$ cat src/rtl/serial_addsub_n.sv
// Multi-cycle adder/subtractor: CHUNK bits per clock with a registered ripple carry, start/done handshake.
// Define SERIAL_ADDSUB_OVF_EN to add the registered signed-overflow output ovf.
module serial_addsub_n #(
   parameter int unsigned WIDTH = 8,
   parameter int unsigned CHUNK = 2
) (
   input  logic             clk,
   input  logic             rst,
   input  logic             start,
   input  logic             sub,
   input  logic [WIDTH-1:0] A,
   input  logic [WIDTH-1:0] B,
   output logic             busy,
   output logic             done,
`ifdef SERIAL_ADDSUB_OVF_EN
   output logic             ovf,
`endif
   output logic [WIDTH:0]   O
);

   localparam int unsigned NSTEP = WIDTH / CHUNK;
   localparam int unsigned CNT_W = (NSTEP > 1) ? $clog2(NSTEP) : 1;

   typedef enum logic [1:0] {StIdle, StRun, StDone} state_e;

   state_e             r_state;
   logic [WIDTH-1:0]   r_op_a;
   logic [WIDTH-1:0]   r_op_b;
   logic [WIDTH-1:0]   r_res;
   logic               r_carry;
   logic [CNT_W-1:0]   r_count;
   logic               r_busy;
   logic               r_done;
   logic [WIDTH:0]     r_o;

   logic [CHUNK:0]     w_sum;
   logic [WIDTH-1:0]   w_res_next;
   logic               w_last;

   always_comb begin
      w_sum      = {1'b0, r_op_a[CHUNK-1:0]} + {1'b0, r_op_b[CHUNK-1:0]} + {{CHUNK{1'b0}}, r_carry};
      // Result fills from the top so the first chunk ends up at the LSBs.
      w_res_next = r_res >> CHUNK;
      w_res_next[WIDTH-1 -: CHUNK] = w_sum[CHUNK-1:0];
      w_last     = (r_count == CNT_W'(NSTEP - 1));
   end

`ifdef SERIAL_ADDSUB_OVF_EN
   logic w_c_msb_in;
   logic r_ovf;

   // Carry into the operand MSB recovered from the sum bit of the final chunk.
   assign w_c_msb_in = r_op_a[CHUNK-1] ^ r_op_b[CHUNK-1] ^ w_sum[CHUNK-1];
   assign ovf        = r_ovf;

   always_ff @(posedge clk) begin
      if (rst) begin
         r_ovf <= 1'b0;
      end else if (r_state == StRun && w_last) begin
         r_ovf <= w_c_msb_in ^ w_sum[CHUNK];
      end
   end
`endif

   always_ff @(posedge clk) begin
      if (rst) begin
         r_state <= StIdle;
         r_op_a  <= '0;
         r_op_b  <= '0;
         r_res   <= '0;
         r_carry <= 1'b0;
         r_count <= '0;
         r_busy  <= 1'b0;
         r_done  <= 1'b0;
         r_o     <= '0;
      end else begin
         r_done <= 1'b0;
         case (r_state)
            StIdle, StDone: begin
               if (start) begin
                  r_op_a  <= A;
                  r_op_b  <= sub ? ~B : B;
                  r_carry <= sub;
                  r_count <= '0;
                  r_busy  <= 1'b1;
                  r_state <= StRun;
               end else begin
                  r_state <= StIdle;
               end
            end
            StRun: begin
               r_op_a  <= r_op_a >> CHUNK;
               r_op_b  <= r_op_b >> CHUNK;
               r_res   <= w_res_next;
               r_carry <= w_sum[CHUNK];
               r_count <= r_count + CNT_W'(1);
               if (w_last) begin
                  r_o     <= {w_sum[CHUNK], w_res_next};
                  r_busy  <= 1'b0;
                  r_done  <= 1'b1;
                  r_state <= StDone;
               end
            end
            default: r_state <= StIdle;
         endcase
      end
   end

   assign busy = r_busy;
   assign done = r_done;
   assign O    = r_o;

endmodule

$ cat config.mk
export PLATFORM = ihp-sg13g2
export DESIGN_NAME = serial_addsub_n
export DESIGN_NICKNAME = d
export VERILOG_FILES = /design/src/rtl/serial_addsub_n.sv
export SDC_FILE = /design/constraint.sdc
export NUM_CORES = 1
export LEC_CHECK = 0
export ABC_AREA = 1
export BUFFER_PORTS_ARGS = -buffer_cell sg13g2_buf_2
export CAP_MARGIN = 10
export CORE_MARGIN = 17
export CORE_UTILIZATION = 59
export CTS_BUF_LIST = sg13g2_buf_16
export CTS_CLUSTER_DIAMETER = 60
export DETAILED_ROUTE_END_ITERATION = 7
export PLACE_DENSITY = 0.92
export SETUP_SLACK_MARGIN = 0.5
export SLEW_MARGIN = 20
export SYNTH_ARGS = -nofsm -noshare
export SYNTH_HDL_FRONTEND = slang
export SYNTH_SLANG_ARGS = --single-unit
$ cat constraint.sdc
create_clock -name clk -period 1.6 [get_ports clk]
set_input_delay 0.08 -clock clk [delete_from_list [all_inputs] [get_ports clk]]
set_output_delay 0.08 -clock clk [all_outputs]
set_load 0.1 [all_outputs]
======== After elaboration in Yosys (flattened, before gate mapping) ========
Index checks and enable logic that the tools add are counted.
storage, ports and cells
  flip-flop bits (word level) ............. 40
  input bits .............................. 20
  output and inout port bits .............. 11
  word-level logic and storage cells ...... 42
operators by class
  add/sub/neg operators ................... 3
  eq/ne operators ......................... 5
  multiplexer cells ....................... 16
  bitwise logic cells ..................... 2
  reduce and logical (&&, ||, !) cells .... 7
operator list
  operator                                        number
  one-hot mux 8 bit (2 select lines)              2
  two-way mux 8 bit                               3
  NOT 8 bit                                       1
  one-hot mux 2 bit (2 select lines)              2
  two-way mux 1 bit                               5
  == test 2 bit (second input constant)           2
  two-way mux 2 bit                               2
  != test 2 bit (second input constant)           2
  one-hot mux 1 bit (2 select lines)              2
  AND reduction 2 bit                             2
  OR reduction 2 bit                              2
  adder 2 x 2 -> 3 bit                            1
  adder 3 x 1 -> 3 bit                            1
  AND reduction 3 bit                             1
  adder 2 x 1 -> 2 bit (second input constant)    1
  == test 2 x 1 -> 1 bit (second input constant)  1
  zero test 2 bit                                 1
  nonzero test 2 bit                              1
  NOT 1 bit                                       1

======== Longest topological paths before layout ========
Gate-level depths: netlist (run 1).
  depth after elaboration ................. 4
  gate-level depth with buffers ........... 8

======== Worst setup path after synthesis (run 1) ========
No wires, ideal clock.
  path kind ............................... reg-to-reg
  from .................................... reg r_state[0]
  to ...................................... reg r_op_b[3]
  library setup time ...................... 126 ps
  arrival ................................. 733 ps
  required time ........................... 1474 ps
  path slack .............................. 741 ps
  stages on the path, launching flop included .. 8
  buffers on the path ..................... 1
  cells stage by stage .................... dfrbpq_1 -> inv_2 -> nand2_1 -> inv_2 -> nor2_1 -> buf_2 -> a22oi_1 -> a21oi_1
on the way
  longest elaborated chain between the ends .. 4
  elaborated cells on any way between the ends .. 8
  classes of those cells .................. 3 x eq/ne; 1 x mux; 4 x reduce/logical
ends and longest elaborated chain
  item                                                                         RTL line  RTL
  start: declaration                                                           26        state_e r_state;
  start signal: assignment                                                     67        r_state <= StIdle;
  start signal: assignment                                                     86        r_state <= StRun;
  start signal: assignment                                                     88        r_state <= StIdle;
  == test 2 bit / zero test 2 bit (equally long branches)                      78        case (r_state)
  OR reduction 2 bit                                                           78
  != test 2 bit (no source line) / nonzero test 2 bit (equally long branches)  --
  AND reduction 2 bit (no source line)                                         --
  end signal: assignment                                                       82        r_op_b <= sub ? ~B : B;
  end signal: assignment                                                       93        r_op_b <= r_op_b >> CHUNK;
  end: declaration                                                             28        logic [WIDTH-1:0] r_op_b;
Several ways; a longest one is shown, not always the timed one.
A chain may end at the register's enable or synchronous reset.

======== Worst setup path in the final report (run 1) ========
Ends and elaborated chain as after synthesis.

==> results.md, run 1 <==
* Slew HR at 91.28%
* Critical path class: reg -> reg
* Min Tclk post-route at 1.040 ns
* RSZ-0062 raised after global routing: true
* Worst slew pin tran at 0.2186 ns
* Maxcap violations at 0
* Routed wl Metal3 at 2602 µm
* CTS sink cnt at 38
* Combinational share of power at 6.3%
* Sequential area share after synthesis at 59.87%
* Area contributors post-synth: dfrbpq_1, a21oi_1, o21ai_1
* DR vias at between 1500 and 2000
* Pleak at 84.91 nW
* GPL Wtd Cong at 0.5134
* Worst r2r src: r_state[0]$_SDFFE_PP0P_
* Arr. time, crit path at between 1 and 1.5 ns
* Post-synth top area cell: dfrbpq_1
* Share of cells above drive strength 1 at 19.08%
* Area fraction in compound gates after synthesis at between 20 and 25%
* Clock Skews at 0.002981 ns
* Mean routed wirelength per cell at 23.69 µm
* CP Launch Type: flop
* Worst-path clk slew at 0.02 ns
* Internal at approximately 2.2 mW
* Synthesized area at about 3100 µm²
* Max Transition Viols Final at 0
* DRC viols at 0
* Maximum net fanout on the critical path at 7
* CP peak stage delay at roughly 0.17 ns
* Fill cell count at 156
* XOR/XNOR Fraction of Synth Area at 2.801%
* Congestion Overflow GR at 0
* Share of total power in sequential cells at about half
* Vias in the first global route at 1547
* CORE AREA at 4899 µm²
* Most frequent CP cell: inv_2
* Main combinational cell family by area after synthesis: compound AO/OA/AOI/OAI gates
* Final Power at roughly 2.7 mW
* Clock root cell: buf_16
* Longest Clk Path Bufs at 2
* End of the worst hold path: r_op_a[6]$_SDFFE_PP0P_
* Switching share of power at 16.20%
* Register-to-Register Setup Slack at approximately 0.56 ns
* Mux share of post-synthesis cell area at 0%
* Layout area overhead at 32.61%
* Largest net degree at the start of global routing at 9
* Final hold viol count at 0
* Setup TNS at 0 ns
* Row Count at 18
* Max Fclk at 0.9615 GHz
* Cell count after synthesis at ~180
* WL Metal2 at 3298 µm
* Fin crit share at 65.00%
* Syn Area/Cell at 17.57 µm²
* Vias per cell at 5.908
* Crit. End Element: flop
* Die area at roughly 11000 µm²
* Simple-gate share of the synthesized area at 10.44%
* DRT Pass-1 Iters at 4
* R2R cell count at 8
* CTS tree: done
* Cells on Worst Hold Path at 3
* Crit path required time at 1.63 ns
* Detailed Place HPWL at just under 4000 µm
* Worst skew pair latency at about 0.16 ns
* # diodes at 0
* CTS Buf Count at 9
* FF+latch count, synth at 38
* Die width at 106.6 µm
* Initial antenna violation count at 0
* Die Ht at 106.6 µm
* Yosys warnings at 1
* Iter 0 DRT Violations at 117
* Nets at 282
* First-pass GRT wire length at 9792 µm
* Worst min path class: in -> reg
* NetSw at 0.4305 mW
* Status: finished clean
* Routed WL at 6206 µm
* Power share of the clock group at 42.2%
* Tapcells at 0
* Fin util at a little over four fifths
* Residual antenna-violating net count after detailed routing at 0
* Final setup vio count at 0
* Cell Pwr Density at approximately 640 nW/µm²
* Worst path slowest cell: dfrbpq_1
* # port buffers at 30
* Critical R2R Capture: r_op_b[3]$_SDFFE_PP0P_
* Number of I/O pins at 31
* Peak supply drop at 0.003263 V
* Hold_sp: A[6]
* Initial core utilization at between 60% and 70%
* Total track usage at 8.231%
* H-tree levels at 3
* Crit-path cells: inv_2, nand2_1, inv_2, buf_1, buf_2, o21ai_1, a21o_1, a21oi_1
* Yosys cell types at 18
* Post-synth top area share at 59.87%
* Metal4 wire length at between 300 and 400 µm
* Max-fanout violation count at 0
## worst max-delay path by stage
stage / start / endpoint / slack, ns / depth (start not counted)
6_report: r_state[0]$_SDFFE_PP0P_ / r_op_b[3]$_SDFFE_PP0P_ / 0.56 / 8
3_5_place_dp: r_state[1]$_SDFFE_PP0P_ / O[3]$_SDFFE_PP0P_ / 0.53 / 6
3_3_place_gp: r_state[0]$_SDFFE_PP0P_ / O[3]$_SDFFE_PP0P_ / 0.55 / 7
2_1_floorplan: r_state[0]$_SDFFE_PP0P_ / r_op_b[3]$_SDFFE_PP0P_ / 0.74 / 7
5_1_grt: r_state[0]$_SDFFE_PP0P_ / r_res[6]$_SDFFE_PP0P_ / 0.49 / 6
4_1_cts: r_state[0]$_SDFFE_PP0P_ / r_op_b[0]$_SDFFE_PP0P_ / 0.53 / 7
## layout by cell type, fill, tap and decap left out, drive strengths merged
| cell | netlist | routed |
|---|---|---|
| buf | 10 | 56 |
| nor2b | 6 | 6 |
| xnor2 | 2 | 2 |
| a22oi | 10 | 10 |
| dfrbpq | 38 | 38 |
| nor2 | 13 | 13 |
| nand2 | 19 | 19 |
| nand3 | 3 | 3 |
| tiehi | 1 | 38 |
| a221oi | 5 | 5 |
| a21oi | 28 | 28 |
| xor2 | 4 | 4 |
| a21o | 3 | 3 |
| o21ai | 22 | 22 |
| inv | 13 | 15 |
## metal layers
metal,vias up,GRT usage [%]
Metal1,773,-
Metal2,720,22.09
Metal3,53,11.65
Metal4,2,0.5599
Metal5,-,0
## stage by stage
| step | cell area, µm² | cells | setup slack [ns] | hold WS (ns) |
|---|---|---|---|---|
| floorplan | 3378 | 214 | 0.7408 | 0.1421 |
| global placement | 3676 | 248 | 0.5456 | 0.2802 |
| detailed placement | 3676 | 248 | 0.5318 | 0.2803 |
| CTS | 4111 | 261 | 0.5297 | 0.1146 |
| global route | 4124 | 262 | 0.4892 | 0.1160 |
| finish | 4124 | 262 | 0.5600 | 0.1219 |
## cells by family (layout without fill, tap and decap cells)
logic type             after synthesis  in the layout
AO/OA/AOI/OAI                       68             68
XOR/XNOR                             6              6
buffers and inverters               23             71
flip-flops                          38             38
other                                1             38
AND/OR/NAND/NOR                     41             41
## cell usage after synthesis
cell type  count
dfrbpq_1      38
a21oi_1       28
o21ai_1       22
nand2_1       19
a22oi_1       10
nor2_1        10
inv_1          9
buf_1          7
nor2b_1        6
a221oi_1       5
inv_2          4
xor2_1         4
a21o_1         3
buf_2          3
nand3_1        3
nor2_2         3
xnor2_1        2
tiehi          1
## power groups by stage
stage / Clock (mW) / Sequential [mW] / Combinational [mW]
CTS: 1.13 / 1.37 / 0.160
global route: 1.17 / 1.37 / 0.184
finish: 1.12 / 1.37 / 0.166
floorplan: 0 / 1.38 / 0.0980
global placement: 0 / 1.38 / 0.147
detailed placement: 0 / 1.38 / 0.150
## area by class of cell
type,count,area (µm²),share of cell area [%]
flip-flops and latches,38,1862,45.14
multi-input cells,115,1089,26.40
clock buffers,9,408.2,9.899
repair buffers,47,401.0,9.723
tie cells,38,275.8,6.687
inverters,13,78.02,1.892
clock inverters,2,10.89,0.2640
## sequential cells by signal (all words and copies together), names as in the netlist
signal   cells
O            9
r_count      2
r_carry      1
r_state      2
busy         1
r_op_b       8
r_op_a       8
done         1
r_res        6
## critical path, delay by kind of cell, from the launching register on
| kind | cells | cell delay, ns |
|---|---|---|
| buffers and inverters | 4 | 0.44 |
| DFF | 1 | 0.17 |
| AOI/OAI and AO/OA | 3 | 0.25 |
| and+or+nand+nor | 1 | 0.07 |
## timing repair
action,4_1_cts,5_1_grt
pin swaps,1,1
resized for setup,1,2
setup buffers,2,1
endpoints found under the setup margin,4,14
hold buffers,0,0
No activity file was read; power rests on OpenSTA's default activity.
==> inputs of run 2 (changes only) <==
--- a/config.mk
+++ b/config.mk
@@ -9,11 +9,11 @@
 export BUFFER_PORTS_ARGS = -buffer_cell sg13g2_buf_2
 export CAP_MARGIN = 10
 export CORE_MARGIN = 17
-export CORE_UTILIZATION = 59
+export CORE_UTILIZATION = 55
 export CTS_BUF_LIST = sg13g2_buf_16
 export CTS_CLUSTER_DIAMETER = 60
 export DETAILED_ROUTE_END_ITERATION = 7
-export PLACE_DENSITY = 0.92
+export PLACE_DENSITY = 0.87
 export SETUP_SLACK_MARGIN = 0.5
 export SLEW_MARGIN = 20
 export SYNTH_ARGS = -nofsm -noshare
==> constraint.sdc (replaced) <==
create_clock -name clk -period 1 [get_ports clk]
set_input_delay 0.05 -clock clk [delete_from_list [all_inputs] [get_ports clk]]
set_output_delay 0.05 -clock clk [all_outputs]
set_load 0.1 [all_outputs]
==> run 2 against run 1 <==
  * The run now ends with negative setup slack unresolved
  * Worst setup slack lost 0.60 ns
  * Global-route usage increased by 1.0 points
  * Critical endpoint is now O[0]$_SDFFE_PP0P_
  * Critical path type unchanged
  * Via count grew 28%
  * Sequential power grew 61%
==> results.md, run 2 (same netlist as run 1, synthesis figures left out) <==
* Global route hottest layer: Metal2
* Fin area at 4997 µm²
* GPL Wtd Cong at around 0.48
* Largest net degree at the start of global routing at 9
* CP Buf/Inv Count at 3
* DR vias at 1979
* DRT Pass-1 Iters at 4
* Placed Instance Area at 3720 µm²
* Max-fanout violation count at 0
* Vias in the first global route at 1729
* Tapcells at 0
* Min Hold Slack at 0.09451 ns
* Initial core utilization at 57.83%
* Fin crit share at 104.4%
* Die area at 11920 µm²
* Nets at 310
* Clock Skews at between 0.002 and 0.0025 ns
* CORE AREA at 5378 µm²
* Number of I/O pins at 31
* CTS Buf Count at 9
* Metal3 Use GR at 11.38%
* Min Tclk post-route at 1.044 ns
* Slack of the critical path at -0.04414 ns
* Most frequent CP cell: nor2_2
* Worst skew pair latency at 0.16 ns
* Total track usage at 9.232%
* Max Transition Viols Final at 0
* Failing checks: negative setup slack
* Routed WL at 9886 µm
* Cell Pwr Density at 902.7 nW/µm²
* Detailed Place HPWL at 3915 µm
* Power share of the clock group at between 40% and 50%
* Share of cells above drive strength 1 at 32.54%
* Congestion Overflow GR at 0
* CP peak stage delay at about 0.18 ns
* Worst slew pin tran at 0.2056 ns
* Metal2 GRT Util at 26.93%
* CTS sink cnt at 38
* Mean routed wirelength per cell at 33.51 µm
* Longest Clk Path Bufs at 2
* Switching share of power at 18.82%
* Share of total power in sequential cells at 48.8%
* Crit-path cells: inv_2, nor2_2, inv_4, nor2_2, buf_2, o21ai_1, a21oi_2
* Final setup vio count at 4
* Most frequent cells in the layout: tiehi, buf_2, dfrbpq_1
* Worst-path clk slew at 0.02 ns
* Crit path required time at between 1 and 1.5 ns
* Crit. End Element: flop
* DRC viols at 0
* Max Fclk at between 0.9 and 1 GHz
* Critical path class: reg -> reg
* Metal4 Use GR at 0.9244%
* Initial antenna violation count at 0
* Max FFs per register at 9
* Clock root cell: buf_16
* Row Count at 19
* Layout area overhead at 60.68%
* Residual antenna-violating net count after detailed routing at 0
* H-tree levels at 3
* Combinational share of power at 9.2%
* Die Ht at 109.2 µm
* NetSw at 0.8487 mW
* Arr. time, crit path at 1.07 ns
* Cts hold-fix bufs at 0
* Internal at 3.662 mW
* Maxcap violations at 0
* Die width at 109.2 µm
* Pleak at 91.16 nW
* Status: complete, but fails checks
* Iter 0 DRT Violations at 315
* Commonest non-fill, non-tap cell in the layout: tiehi
* CP Launch Type: flop
* CTS tree: done
* # port buffers at 30
* # diodes at 0
* Worst path slowest cell: dfrbpq_1
* RSZ-0062 raised after global routing: true
* Maximum net fanout on the critical path at 4
* Worst min path class: in -> reg
* Slew HR at about nine tenths
* Final hold viol count at 0
* Vias per cell at 6.708
* Family with the most delay on the worst path: simple AND/OR/NAND/NOR gates
* First-pass GRT wire length at 12070 µm
* Peak supply drop at between 0.01 and 0.015 V
==> run 2: cell count changes in the layout (fill, tap and decap cells not counted), moves of 10 or more <==
cell,before,now
a21oi_1,28,18
a21oi_2,0,10
buf_1,14,26
buf_16,9,19
dfrbpq_1,38,28
dfrbpq_2,0,10
==> run 2: power by group through the flow <==
stage / Sequential (mW) / Combinational (mW) / Clock [mW]
3_5_place_dp: 2.20 / 0.251 / 0
5_1_grt: 2.21 / 0.444 / 1.95
3_3_place_gp: 2.20 / 0.246 / 0
6_report: 2.20 / 0.416 / 1.89
2_1_floorplan: 2.21 / 0.165 / 0
4_1_cts: 2.19 / 0.317 / 1.86
==> run 2: layout make-up <==
| cell class | count | area, µm² |
|---|---|---|
| Multi-Input combinational cell | 115 | 1176 |
| Timing Repair Buffer | 75 | 1132 |
| Sequential cell | 38 | 1880 |
| Clock buffer | 9 | 408.2 |
| Inverter | 13 | 87.09 |
| Fill cell | 98 | 381.0 |
| Clock inverter | 7 | 38.10 |
| Tie cell | 38 | 275.8 |
==> run 2: final timing paths <==
check | from | cells after the start | end | slack, ns
hold / removal | A[6] | 3 | r_op_a[6]$_SDFFE_PP0P_ | 0.09
hold reg to reg | r_op_a[4]$_SDFFE_PP0P_ | 2 | r_op_a[4]$_SDFFE_PP0P_ | 0.32
setup reg to reg | r_state[0]$_SDFFE_PP0P_ | 7 | O[0]$_SDFFE_PP0P_ | -0.04
setup / recovery | r_state[0]$_SDFFE_PP0P_ | 7 | O[0]$_SDFFE_PP0P_ | -0.04
==> run 2: per-layer routing <==
layer   part of all wire, %  wire length [µm]  up-vias
Metal1                    -                 -      838
Metal2                   48              4762      946
Metal3                   36              3550      193
Metal4                   16              1564        2
Metal5                0.091                 9        -
==> run 2: per-stage QoR <==
stage,power (mW),setup WS (ns),util [%],TNS [ns],std cells
floorplan,2.373,0.1516,-,0,214
global placement,2.446,0.05384,69.16,0,249
detailed placement,2.453,0.04179,69.16,0,249
CTS,4.371,0.1235,85.76,0,283
global route,4.600,-0.08406,92.92,-0.4710,295
finish,4.511,-0.04414,92.92,-0.1021,295
==> run 2: repair_timing <==
action / 4_1_cts / 5_1_grt
resized for setup: 59 / 26
pin swaps: 9 / 1
setup buffers: 18 / 12
endpoints found under the setup margin: 49 / 49
==> run 2: tightest hold or removal path: stages <==
cell,delay (ns)
buf_2,0.06
a22oi_1,0.07
nor2_1,0.04
